--- config.mk ---
export PLATFORM = asap7
export DESIGN_NAME = bcd_value_assembler
export DESIGN_NICKNAME = d
export VERILOG_FILES = /design/src/rtl/bcd_value_assembler.sv
export SDC_FILE = /design/constraint.sdc
export NUM_CORES = 1
export LEC_CHECK = 0
export BUFFER_PORTS_ARGS = -buffer_cell BUFx2_ASAP7_75t_R
export CAP_MARGIN = 20
export CORE_MARGIN = 1
export CORE_UTILIZATION = 30
export CORNER = TC
export CTS_CLUSTER_SIZE = 28
export DETAILED_ROUTE_END_ITERATION = 7
export PLACE_DENSITY = 0.57
export SYNTH_ARGS = -nofsm -noshare
export SYNTH_HDL_FRONTEND = slang
export SYNTH_SLANG_ARGS = --single-unit
--- constraint.sdc ---
# times in ps, capacitances in fF
create_clock -name clk -period 630 [get_ports clk]
set_clock_uncertainty 15 [all_clocks]
set_input_delay 63 -clock clk [delete_from_list [all_inputs] [get_ports clk]]
set_output_delay 63 -clock clk [all_outputs]
set_load 0.5 [all_outputs]
--- src/rtl/bcd_value_assembler.sv ---
// Two-digit BCD entry (tens, then units) assembled into a range-checked
// binary value, with clear and optional inter-digit timeout.
module bcd_value_assembler #(
  parameter int MAX_VALUE      = 59,
  parameter int TIMEOUT_CYCLES = 0
) (
  input  logic       clk,
  input  logic       rst,
  input  logic       digit_valid,
  input  logic [3:0] digit,
  input  logic       clear,
  output logic [5:0] value,
  output logic       value_valid,
  output logic       error,
  output logic       awaiting_units,
  output logic [2:0] tens_held
);

  localparam int TW =
    (TIMEOUT_CYCLES > 0) ? $clog2(TIMEOUT_CYCLES + 1) : 1;
  localparam int TLIM =
    (TIMEOUT_CYCLES > 0) ? TIMEOUT_CYCLES - 1 : 0;
  localparam logic [TW-1:0] TLIM_V   = TW'(TLIM);
  localparam logic [3:0]    MAX_TENS = 4'(MAX_VALUE / 10);
  localparam logic [6:0]    MAX_SUM  = 7'(MAX_VALUE);

  typedef enum logic {IDLE, WAIT_UNITS} state_t;

  state_t        state, state_nx;
  logic [TW-1:0] timer, timer_nx;
  logic [2:0]    tens_nx;
  logic [5:0]    value_nx;
  logic          vv_nx, err_nx;
  logic [6:0]    sum;

  // tens*10 as (tens<<3)+(tens<<1), kept 7 bits wide for the range check
  assign sum = {1'b0, tens_held, 3'b000}
             + {3'b000, tens_held, 1'b0}
             + {3'b000, digit};

  always_comb begin
    state_nx = state;
    timer_nx = timer;
    tens_nx  = tens_held;
    value_nx = value;
    vv_nx    = 1'b0;
    err_nx   = 1'b0;
    if (clear) begin
      state_nx = IDLE;
      timer_nx = '0;
    end else begin
      unique case (state)
        IDLE: begin
          if (digit_valid) begin
            if (digit > 4'd9 || digit > MAX_TENS) begin
              err_nx = 1'b1;
            end else begin
              tens_nx  = digit[2:0];
              timer_nx = '0;
              state_nx = WAIT_UNITS;
            end
          end
        end
        WAIT_UNITS: begin
          if (digit_valid) begin
            state_nx = IDLE;
            timer_nx = '0;
            if (digit > 4'd9 || sum > MAX_SUM) begin
              err_nx = 1'b1;
            end else begin
              value_nx = sum[5:0];
              vv_nx    = 1'b1;
            end
          end else if (TIMEOUT_CYCLES > 0) begin
            // a digit in the final allowed cycle wins over the timeout
            if (timer == TLIM_V) begin
              err_nx   = 1'b1;
              state_nx = IDLE;
              timer_nx = '0;
            end else if (timer != '1) begin
              timer_nx = timer + 1'b1;
            end
          end
        end
        default: state_nx = IDLE;
      endcase
    end
  end

  always_ff @(posedge clk) begin
    if (rst) begin
      state       <= IDLE;
      timer       <= '0;
      tens_held   <= '0;
      value       <= '0;
      value_valid <= 1'b0;
      error       <= 1'b0;
    end else begin
      state       <= state_nx;
      timer       <= timer_nx;
      tens_held   <= tens_nx;
      value       <= value_nx;
      value_valid <= vv_nx;
      error       <= err_nx;
    end
  end

  assign awaiting_units = (state == WAIT_UNITS);

endmodule

==> impl_metrics.py, run 1 <==
metrics = {
    "run_status": {
        "status": "completed",
    },
    "clock_network": {
        "cts-htree-levels": 1,
        "cts_root_buf": "BUFx2",
        "insertion_delay_ps": 40,
        "post-cts-setup-buffers": 0,
        "clk_pin_slew_worst_paths_ps": 22,
        "clockBufferDepth": 2,
        "clock_sinks": 12,
        "cts_resized": 0,
        "cts_buffers": 3,
        "ctsHoldBuffers": 0,
        "cts_tree": "done",
    },
    "logic_synthesis": {
        "synth_area_um2": 11.4,
        "yosys.area_share.adder_pct": 3.57,
        "synth_compound_area_share_pct": 31.3,
        "synth_comb_area_leader": "compound AO/OA/AOI/OAI gates",
        "synthXorXnorAreaFrac_pct": 2.80,
        "syn-num-nets": 104,
        "synthSimpleGateAreaFrac_pct": 22.0,
        "syn_inst": 94,
        "synth_seq_cells": 12,
        "yosysSeqAreaShare_pct": 30.6,
        "yosysWarnings": 1,
        "avgSynthCellArea_um2": 0.122,
        "ys_types": 25,
    },
    "worst_setup_path": {
        "crit_path_end_kind": "flip-flop",
        "arrival_ps": 460,
        "worst-path-max-fanout": 7,
        "path_class": "flip-flop to flip-flop",
        "cp_cell_sequence": "FAx1 > XOR2x2 > OR3x1 > OR4x1 > OA221x2 > OAI21x1 > AO21x1",
        "cpPeakStageDelay_ps": 118,
        "crit_buf_inv": 0,
        "reg2reg_to": "value[4]",
        "slowest_stage": "FAx1",
        "reg2reg_from": "tens_held[0]",
        "r2r_cells": 7,
        "rrSetupSlack_ps": 183,
        "crit_required_ps": 643,
        "crit_family": "adder cells",
        "start_kind": "flip-flop",
    },
    "layout": {
        "post-route-cell-area_um2": 14.2,
        "nets": 126,
        "drive_gt1_share_pct": 41.2,
        "area_growth_pct": 24.0,
        "antenna_cells": 0,
    },
    "die": {
        "die_w_um": 8.18,
        "num_rows": 22,
        "die_h_um": 8.18,
        "die-area_um2": 66.8,
        "core-area_um2": 36.2,
        "ios": 20,
        "start_util_pct": 31.6,
    },
    "sta": {
        "setup_viol_count_final": 0,
        "post-route-min-period_ps": 447,
        "holdWs_ps": 29.7,
        "tns_ps": 0,
        "worstMarginPinSlew_ps": 126,
        "hold_violations": 0,
        "maxSlewHeadroom_pct": 60.5,
        "drv_slew": 0,
        "rsz0062_at_grt": "no",
        "fmax_mhz": 2240,
        "finalCritPeriodShare_pct": 70.9,
    },
    "placed_design": {
        "gp_congestion": 0.499,
        "placed_cell_area_um2": 14.0,
        "io_buffers": 19,
        "place_hpwl_um": 178,
    },
    "pwr": {
        "p_per_area_nw_per_um2": 3250,
        "p_leak_nw": 12.4,
        "irDropWorstVdd_mv": 0.597,
    },
    "global_route": {
        "grt-ovfl-total": 0,
        "grt_max_degree": 11,
        "grt_pass1_wl_um": 364,
        "track_usage_pct": 4.19,
        "grt_pass1_vias": 849,
    },
    "route": {
        "drt_wl_total_um": 214,
        "wl_per_cell_um": 1.35,
        "ant_nets": 0,
        "avgViaCountPerCell": 5.59,
        "first_pass_iters": 3,
        "via_count": 883,
        "drc": 0,
        "first_iter_violations": 34,
    },
    "run": {
        "cap_violations": 0,
    },
    "min_path": {
        "hold_depth": 3,
        "whs_endpoint": "awaiting_units",
        "worstHoldPathType": "primary input to flip-flop",
        "min-delay-start": "clear",
    },
}
==> per-stage QoR <==
stage / total power [W] / instances / setup slack (ps) / util [%]
4_1_cts: 0.0000463 / 158 / 187 / 39.1
6_report: 0.0000461 / 158 / 183 / 39.1
3_3_place_gp: 0.0000351 / 155 / 182 / 38.5
3_5_place_dp: 0.0000352 / 155 / 172 / 38.5
2_1_floorplan: 0.0000328 / 94 / 216 / -
5_1_grt: 0.0000473 / 158 / 170 / 39.1
==> worst max-delay path by stage <==
| stage | from | end | slack (ps) | depth (start not counted) |
|---|---|---|---|---|
| 2_1_floorplan | tens_held[0] | value[3] | 216 | 7 |
| 3_3_place_gp | digit[3] | value[3] | 182 | 9 |
| 3_5_place_dp | digit[3] | value[4] | 172 | 9 |
| 4_1_cts | tens_held[0] | value[4] | 187 | 7 |
| 5_1_grt | tens_held[0] | value[1] | 170 | 7 |
| 6_report | tens_held[0] | value[4] | 183 | 7 |
==> logic make-up (layout without fill, tap and decap cells) <==
kind of cell | after synthesis | in the layout
AOI/OAI and AO/OA | 28 | 28
xor gates and xnor gates | 2 | 2
and+or+nand+nor | 27 | 27
adders and majority gates | 2 | 2
buffers and inverters | 23 | 43
DFF | 12 | 12
==> worst register-to-register path: cells and delay by family (launching register included) <==
kind            cells  stage delay [ps]
fa+ha+maj           1              119
compound gates      3               95
flops               1               78
simple gates        2               70
xor+xnor            1               58
==> layout make-up <==
| type | count | area (µm²) |
|---|---|---|
| Fill cell | 202 | 22.1 |
| Multi-Input combinational cell | 59 | 6.84 |
| Sequential cell | 12 | 3.50 |
| Timing Repair Buffer | 19 | 1.39 |
| Tap cell | 44 | 1.28 |
| Inverter | 21 | 0.962 |
| Clock buffer | 3 | 0.219 |
==> power by group <==
part           total (W)  switching, W  leakage, nW  internal, W
sequential     0.0000238   0.000000715         2.64    0.0000231
clock          0.0000118    0.00000683        0.205   0.00000492
combinational  0.0000105    0.00000572         9.52   0.00000478
total          0.0000461     0.0000133         12.4    0.0000328
==> sequential cells by signal (all words and copies together) (netlist names) <==
signal	cells
value	6
value_valid	1
tens_held	3
error	1
awaiting_units	1
==> routing by layer <==
| metal | vias up | track usage (%) | wire length [µm] |
|---|---|---|---|
| M3 | 44 | 7.91 | 100 |
| M4 | 13 | 2.66 | 22 |
| M6 | 0 | 0 | 0 |
| M1 | 363 | - | - |
| M5 | 0 | 1.23 | 7 |
| M2 | 463 | 8.79 | 84 |
| M7 | - | 0 | 0 |
==> cell usage in the layout (no fill, tap or decap), types with 2 or more instances in the layout <==
| master | Yosys | layout |
|---|---|---|
| AND2x2 | 2 | 2 |
| AND3x1 | 3 | 3 |
| AO21x1 | 6 | 6 |
| AOI211x1 | 3 | 3 |
| BUFx2 | 2 | 22 |
| DFFHQNx1 | 12 | 12 |
| FAx1 | 2 | 2 |
| INVx1 | 20 | 20 |
| NAND2x1 | 3 | 3 |
| NOR2x1 | 7 | 7 |
| OA211x2 | 10 | 10 |
| OA21x2 | 4 | 4 |
| OR2x2 | 2 | 2 |
| OR3x1 | 4 | 4 |
| OR4x1 | 3 | 3 |
| XOR2x2 | 2 | 2 |
==> synthesized netlist by cell type <==
cell | n | area [µm²]
OA211x2 | 10 | 1.17
OA221x2 | 1 | 0.233
AO31x2 | 1 | 0.233
OR2x2 | 2 | 0.175
OR5x1 | 1 | 0.117
OA222x2 | 1 | 0.175
AOI211x1 | 3 | 0.525
OA21x2 | 4 | 0.408
OAI21x1 | 1 | 0.117
AND3x1 | 3 | 0.262
INVx1 | 20 | 0.875
NOR2x1 | 7 | 0.612
NAND2x1 | 3 | 0.262
AND2x2 | 2 | 0.175
INVx4 | 1 | 0.0875
AOI221x1 | 1 | 0.204
BUFx2 | 2 | 0.146
AND5x1 | 1 | 0.117
AO21x1 | 6 | 0.525
DFFHQNx1 | 12 | 3.50
AND2x4 | 1 | 0.146
OR3x1 | 4 | 0.350
XOR2x2 | 2 | 0.321
FAx1 | 2 | 0.408
OR4x1 | 3 | 0.306
No activity file was read; power rests on OpenSTA's default activity.
==> run 2: changes to the inputs <==
==> constraint.sdc (replaced) <==
# times in ps, capacitances in fF
create_clock -name clk -period 437 [get_ports clk]
set_clock_uncertainty 15 [all_clocks]
set_input_delay 43.7 -clock clk [delete_from_list [all_inputs] [get_ports clk]]
set_output_delay 43.7 -clock clk [all_outputs]
set_load 0.5 [all_outputs]
==> run 2 against run 1 <==
Net effect: sequential share of layout area down 0.35 points; combinational power up 49%; count of clock-buffer cells in the layout up 1; final cell count up 1.3%; first-iteration DRC count up 18%; utilization up 0.56 points; critical path depth up 1; critical path type unchanged.
==> impl_metrics.py, run 2 (same netlist as run 1, synthesis figures left out) <==
metrics = {
    "clock_network": {
        "cts_buffers": 3,
        "clock_sinks": 12,
        "ctsHoldBuffers": 0,
        "cts_resized": 0,
        "cts_root_buf": "BUFx2",
        "cts_tree": "done",
        "cts-htree-levels": 1,
        "clk_pin_slew_worst_paths_ps": 25,
        "post-cts-setup-buffers": 0,
        "insertion_delay_ps": 42,
        "clockBufferDepth": 2,
    },
    "sta": {
        "fmax_mhz": 2480,
        "holdWs_ps": 9.22,
        "finalCritPeriodShare_pct": 92.1,
        "rsz0062_at_grt": "no",
        "post-route-min-period_ps": 403,
        "tns_ps": 0,
        "drv_slew": 0,
        "maxSlewHeadroom_pct": 78.1,
        "worstMarginPinSlew_ps": 69.9,
        "hold_violations": 0,
        "setup_viol_count_final": 0,
    },
    "layout": {
        "regArea_um2": 3.50,
        "nets": 127,
        "regMostFlops": "value",
        "multiInputGateArea_um2": 6.84,
        "antenna_cells": 0,
        "final_common_cell": "BUFx2",
        "layout_common_cells": "BUFx2 (22), INVx1 (20), DFFHQNx1 (12)",
        "post-route-util_pct": 39.7,
        "top_regs": "value: 6 flops, tens_held: 3 flops",
        "area_growth_pct": 25.7,
        "largest_reg_flops": 6,
        "drive_gt1_share_pct": 42.2,
        "final.fill_count": 190,
    },
    "pwr": {
        "switching_share_pct": 28.4,
        "p_leak_nw": 12.6,
        "intPower_w": 0.0000518,
        "irDropWorstVdd_mv": 0.837,
        "switching_power_w": 0.0000206,
        "clkPwrFrac_pct": 31.1,
        "p_per_area_nw_per_um2": 5030,
        "pwr-share-seq_pct": 47.4,
        "p_comb_share_pct": 21.5,
    },
    "worst_setup_path": {
        "reg2reg_to": "value[3]",
        "start_kind": "flip-flop",
        "rrSetupSlack_ps": 34,
        "crit_path_end_kind": "flip-flop",
        "r2r_cells": 8,
        "path_class": "flip-flop to flip-flop",
        "reg2reg_from": "tens_held[0]",
        "arrival_ps": 417,
        "worst-path-max-fanout": 7,
        "crit_required_ps": 452,
    },
    "global_route": {
        "grt_max_degree": 11,
        "grt_pass1_vias": 860,
        "grt_pass1_wl_um": 361,
        "track_usage_pct": 4.15,
        "grt-ovfl-total": 0,
    },
    "die": {
        "core-area_um2": 36.2,
        "ios": 20,
        "start_util_pct": 31.6,
        "die_w_um": 8.18,
        "num_rows": 22,
        "die_h_um": 8.18,
        "die-area_um2": 66.8,
    },
    "route": {
        "dr_wl_m3_um": 100,
        "highest_layer": "M5",
        "drc": 0,
        "wl_per_cell_um": 1.33,
        "m2Wirelength_um": 89,
        "first_pass_iters": 2,
        "ant_nets": 0,
        "drt_wl_total_um": 212,
        "first_iter_violations": 40,
        "dr_wl_m4_um": 14,
        "via_count": 871,
        "avgViaCountPerCell": 5.44,
    },
    "run_status": {
        "status": "completed",
    },
    "min_path": {
        "min-delay-start": "clear",
        "whs_endpoint": "awaiting_units",
        "hold_depth": 3,
        "worstHoldPathType": "primary input to flip-flop",
    },
    "placed_design": {
        "gp_congestion": 0.489,
        "place_hpwl_um": 180,
        "io_buffers": 19,
    },
    "run": {
        "cap_violations": 0,
    },
}
-- run 2: cell types whose count changed in the layout (fill, tap and decap cells not counted) --
cell    previous run  this run
BUFx4f             0         1
BUFx3              0         1
-- run 2: worst max-delay path: stages (launching register included) --
cell and delay (ps):
DFFHQNx1 77, INVx1 31, AND2x2 31, FAx1 62, OR3x1 39, OR4x1 40
OA221x2 36, OAI21x1 33, AO21x1 24
-- run 2: worst max path at each step --
stage	from	endpoint	cells after the start
after floorplan	tens_held[0]	value[3]	7
after global placement	tens_held[0]	value[3]	8
after detailed placement	tens_held[0]	value[3]	8
after CTS	tens_held[0]	value[3]	8
after global routing	tens_held[0]	value[4]	8
final	tens_held[0]	value[3]	8
-- run 2: area by class of cell --
class | count | area share, %
Clock buffer | 4 | 2.33
Tap cell | 44 | 8.92
Multi-Input combinational cell | 59 | 47.5
Sequential cell | 12 | 24.3
Inverter | 21 | 6.69
Timing Repair Buffer | 20 | 10.2
-- run 2: layer usage --
| layer | vias to the layer above | global-route usage (%) |
|---|---|---|
| M3 | 38 | 8.25 |
| M2 | 457 | 8.64 |
| M7 | - | 0 |
| M4 | 10 | 1.98 |
| M5 | 0 | 1.43 |
| M6 | 0 | 0 |
| M1 | 366 | - |
-- run 2: per-stage QoR --
stage / area, µm² / power (W) / cells / setup slack, ps
floorplan: 11.4 / 0.0000473 / 94 / 22.7
global placement: 14.1 / 0.0000512 / 156 / 37.7
detailed placement: 14.1 / 0.0000513 / 156 / 33.3
CTS: 14.4 / 0.0000729 / 160 / 34.5
global route: 14.4 / 0.0000746 / 160 / 17.0
finish: 14.4 / 0.0000724 / 160 / 34.4
-- run 2: power groups by stage --
| stage | registers (W) | clock network (W) | logic (W) |
|---|---|---|---|
| floorplan | 0.0000355 | 0 | 0.0000117 |
| CTS | 0.0000343 | 0.0000230 | 0.0000157 |
| global route | 0.0000343 | 0.0000239 | 0.0000164 |
| finish | 0.0000343 | 0.0000225 | 0.0000156 |
| detailed placement | 0.0000357 | 0 | 0.0000156 |
| global placement | 0.0000357 | 0 | 0.0000155 |
==> run 3: changes to the inputs <==
--- a/config.mk
+++ b/config.mk
@@ -5,14 +5,14 @@
 export SDC_FILE = /design/constraint.sdc
 export NUM_CORES = 1
 export LEC_CHECK = 0
-export BUFFER_PORTS_ARGS = -buffer_cell BUFx2_ASAP7_75t_R
 export CAP_MARGIN = 20
 export CORE_MARGIN = 1
 export CORE_UTILIZATION = 30
 export CORNER = TC
 export CTS_CLUSTER_SIZE = 28
 export DETAILED_ROUTE_END_ITERATION = 7
-export PLACE_DENSITY = 0.57
+export DONT_BUFFER_PORTS = 1
+export PLACE_DENSITY = 0.52
 export SYNTH_ARGS = -nofsm -noshare
 export SYNTH_HDL_FRONTEND = slang
 export SYNTH_SLANG_ARGS = --single-unit
==> constraint.sdc (replaced) <==
# times in ps, capacitances in fF
create_clock -name clk -period 385 [get_ports clk]
set_clock_uncertainty 15 [all_clocks]
set_input_delay 38.5 -clock clk [delete_from_list [all_inputs] [get_ports clk]]
set_output_delay 38.5 -clock clk [all_outputs]
set_load 0.5 [all_outputs]
==> run 3 against run 2 <==
Net effect: power increased by 5.4%; utilization decreased by 1.4 points; flip-flop and latch count unchanged; via count decreased by 0.57%; hold slack got worse by 7.6 ps; final area decreased by 3.6%; first-iteration DRC count decreased by 48%; final cell count decreased by 5.0%; combinational power increased by 17%.
==> impl_metrics.py, run 3 (same netlist as run 1, synthesis figures left out) <==
metrics = {
    "run_status": {
        "status": "completed",
    },
    "sta": {
        "finalCritPeriodShare_pct": 96.4,
        "setup_viol_count_final": 0,
        "drv_slew": 0,
        "worstMarginPinSlew_ps": 52.7,
        "layout_setup_ws_ps": 13.9,
        "post-route-min-period_ps": 371,
        "fmax_mhz": 2690,
        "maxSlewHeadroom_pct": 83.5,
        "holdWs_ps": 1.58,
        "tns_ps": 0,
        "hold_violations": 0,
    },
    "worst_setup_path": {
        "crit_buf_inv": 1,
        "worst-path-max-fanout": 7,
        "cp_cell_sequence": "FAx1 > BUFx3 > XOR2x2 > OR3x1 > OR4x1 > OA221x2 > OAI21x1 > AO21x1",
        "slowest_stage": "DFFHQNx1",
        "arrival_ps": 385,
        "crit_required_ps": 399,
        "crit_family": "compound AO/OA/AOI/OAI gates",
        "path_class": "flip-flop to flip-flop",
        "start_kind": "flip-flop",
        "cpPeakStageDelay_ps": 67,
        "crit_path_end_kind": "flip-flop",
    },
    "layout": {
        "final_common_cell": "INVx1",
        "nets": 120,
        "regMostFlops": "value",
        "final.fill_count": 185,
        "post-route-cell-area_um2": 13.9,
        "antenna_cells": 0,
        "area_growth_pct": 21.1,
        "top_regs": "value: 6 flops, tens_held: 3 flops",
        "drive_gt1_share_pct": 38.0,
        "layout_common_cells": "INVx1 (20), DFFHQNx1 (12), OA211x2 (10)",
        "largest_reg_flops": 6,
    },
    "route": {
        "wl_per_cell_um": 1.47,
        "via_count": 866,
        "dr_wl_m4_um": 28,
        "drc": 0,
        "first_iter_violations": 21,
        "drt_wl_total_um": 223,
        "m2Wirelength_um": 81,
        "dr_wl_m3_um": 106,
        "avgViaCountPerCell": 5.70,
        "first_pass_iters": 2,
        "ant_nets": 0,
    },
    "global_route": {
        "grt_pass1_vias": 872,
        "grt-ovfl-total": 0,
        "grt_max_degree": 10,
        "grt_pass1_wl_um": 379,
        "track_usage_pct": 4.46,
    },
    "placed_design": {
        "gp_congestion": 0.516,
        "io_buffers": 0,
        "place_hpwl_um": 179,
        "place_ws_ps": 1.47,
        "placed_cell_area_um2": 13.1,
    },
    "clock_network": {
        "clockBufferDepth": 2,
        "cts_tree": "done",
        "cts-htree-levels": 1,
        "clk_pin_slew_worst_paths_ps": 22,
        "clock_sinks": 12,
        "insertion_delay_ps": 40,
        "cts_buffers": 3,
        "cts_root_buf": "BUFx2",
    },
    "die": {
        "die-area_um2": 66.8,
        "die_h_um": 8.18,
        "num_rows": 22,
        "die_w_um": 8.18,
        "ios": 20,
        "core-area_um2": 36.2,
        "start_util_pct": 31.6,
    },
    "pwr": {
        "p_per_area_nw_per_um2": 5500,
        "p_leak_nw": 11.9,
        "irDropWorstVdd_mv": 1.02,
    },
    "min_path": {
        "worstHoldPathType": "primary input to flip-flop",
    },
    "run": {
        "cap_violations": 0,
    },
}
-- run 3: cell types whose count changed in the layout (fill, tap and decap cells not counted), sizes merged --
cell	delta
BUF	-8
-- run 3: power breakdown --
group | internal (W) | switching (W)
combinational | 0.00000931 | 0.00000898
sequential | 0.0000378 | 0.000000716
clock | 0.00000805 | 0.0000113
total | 0.0000552 | 0.0000210
-- run 3: worst reg2reg max path, delay by kind of cell, from the launching register on --
family	cells	stage delay, ps
buf+inv	1	26
simple gates	2	70
fa+ha+maj	1	58
compound gates	3	93
xor+xnor	1	30
flops	1	67
-- run 3: area by class of cell --
cell class	count	area [µm²]	share of cell area [%]
Tap cell	44	1.28	9.25
Inverter	21	0.962	6.94
Clock buffer	3	0.219	1.58
Timing Repair Buffer	13	1.06	7.68
Sequential cell	12	3.50	25.2
Multi-Input combinational cell	59	6.84	49.3
-- run 3: worst paths after layout --
path / startpoint / end / slack, ps / cells past startpoint
max: tens_held[0] / value[3] / 14 / 8
min: digit_valid / error / 2 / 3
max reg2reg: tens_held[0] / value[3] / 14 / 8
min reg2reg: value[2] / value[2] / 44 / 1
-- run 3: timing repair --
action                                  4_1_cts  5_1_grt
setup buffers                                 0        2
resized for setup                             0        0
endpoints found under the hold margin        12        0
hold buffers                                  5        0
endpoints found under the setup margin        0        6
-- run 3: routing by layer --
| layer | vias to the layer above | GRT usage [%] | part of all wire (%) |
|---|---|---|---|
| M1 | 351 | - | - |
| M2 | 456 | 8.68 | 36 |
| M3 | 44 | 8.73 | 48 |
| M4 | 15 | 3.22 | 13 |
| M5 | 0 | 1.30 | 3.1 |
| M6 | 0 | 0 | 0 |
| M7 | - | 0 | 0 |
-- run 3: through the flow --
stage          utilization (%)  total power [W]  cells
2_1_floorplan                -        0.0000537     94
3_3_place_gp              36.2        0.0000560    142
3_5_place_dp              36.2        0.0000561    142
4_1_cts                   37.8        0.0000759    150
5_1_grt                   38.3        0.0000790    152
6_report                  38.3        0.0000762    152
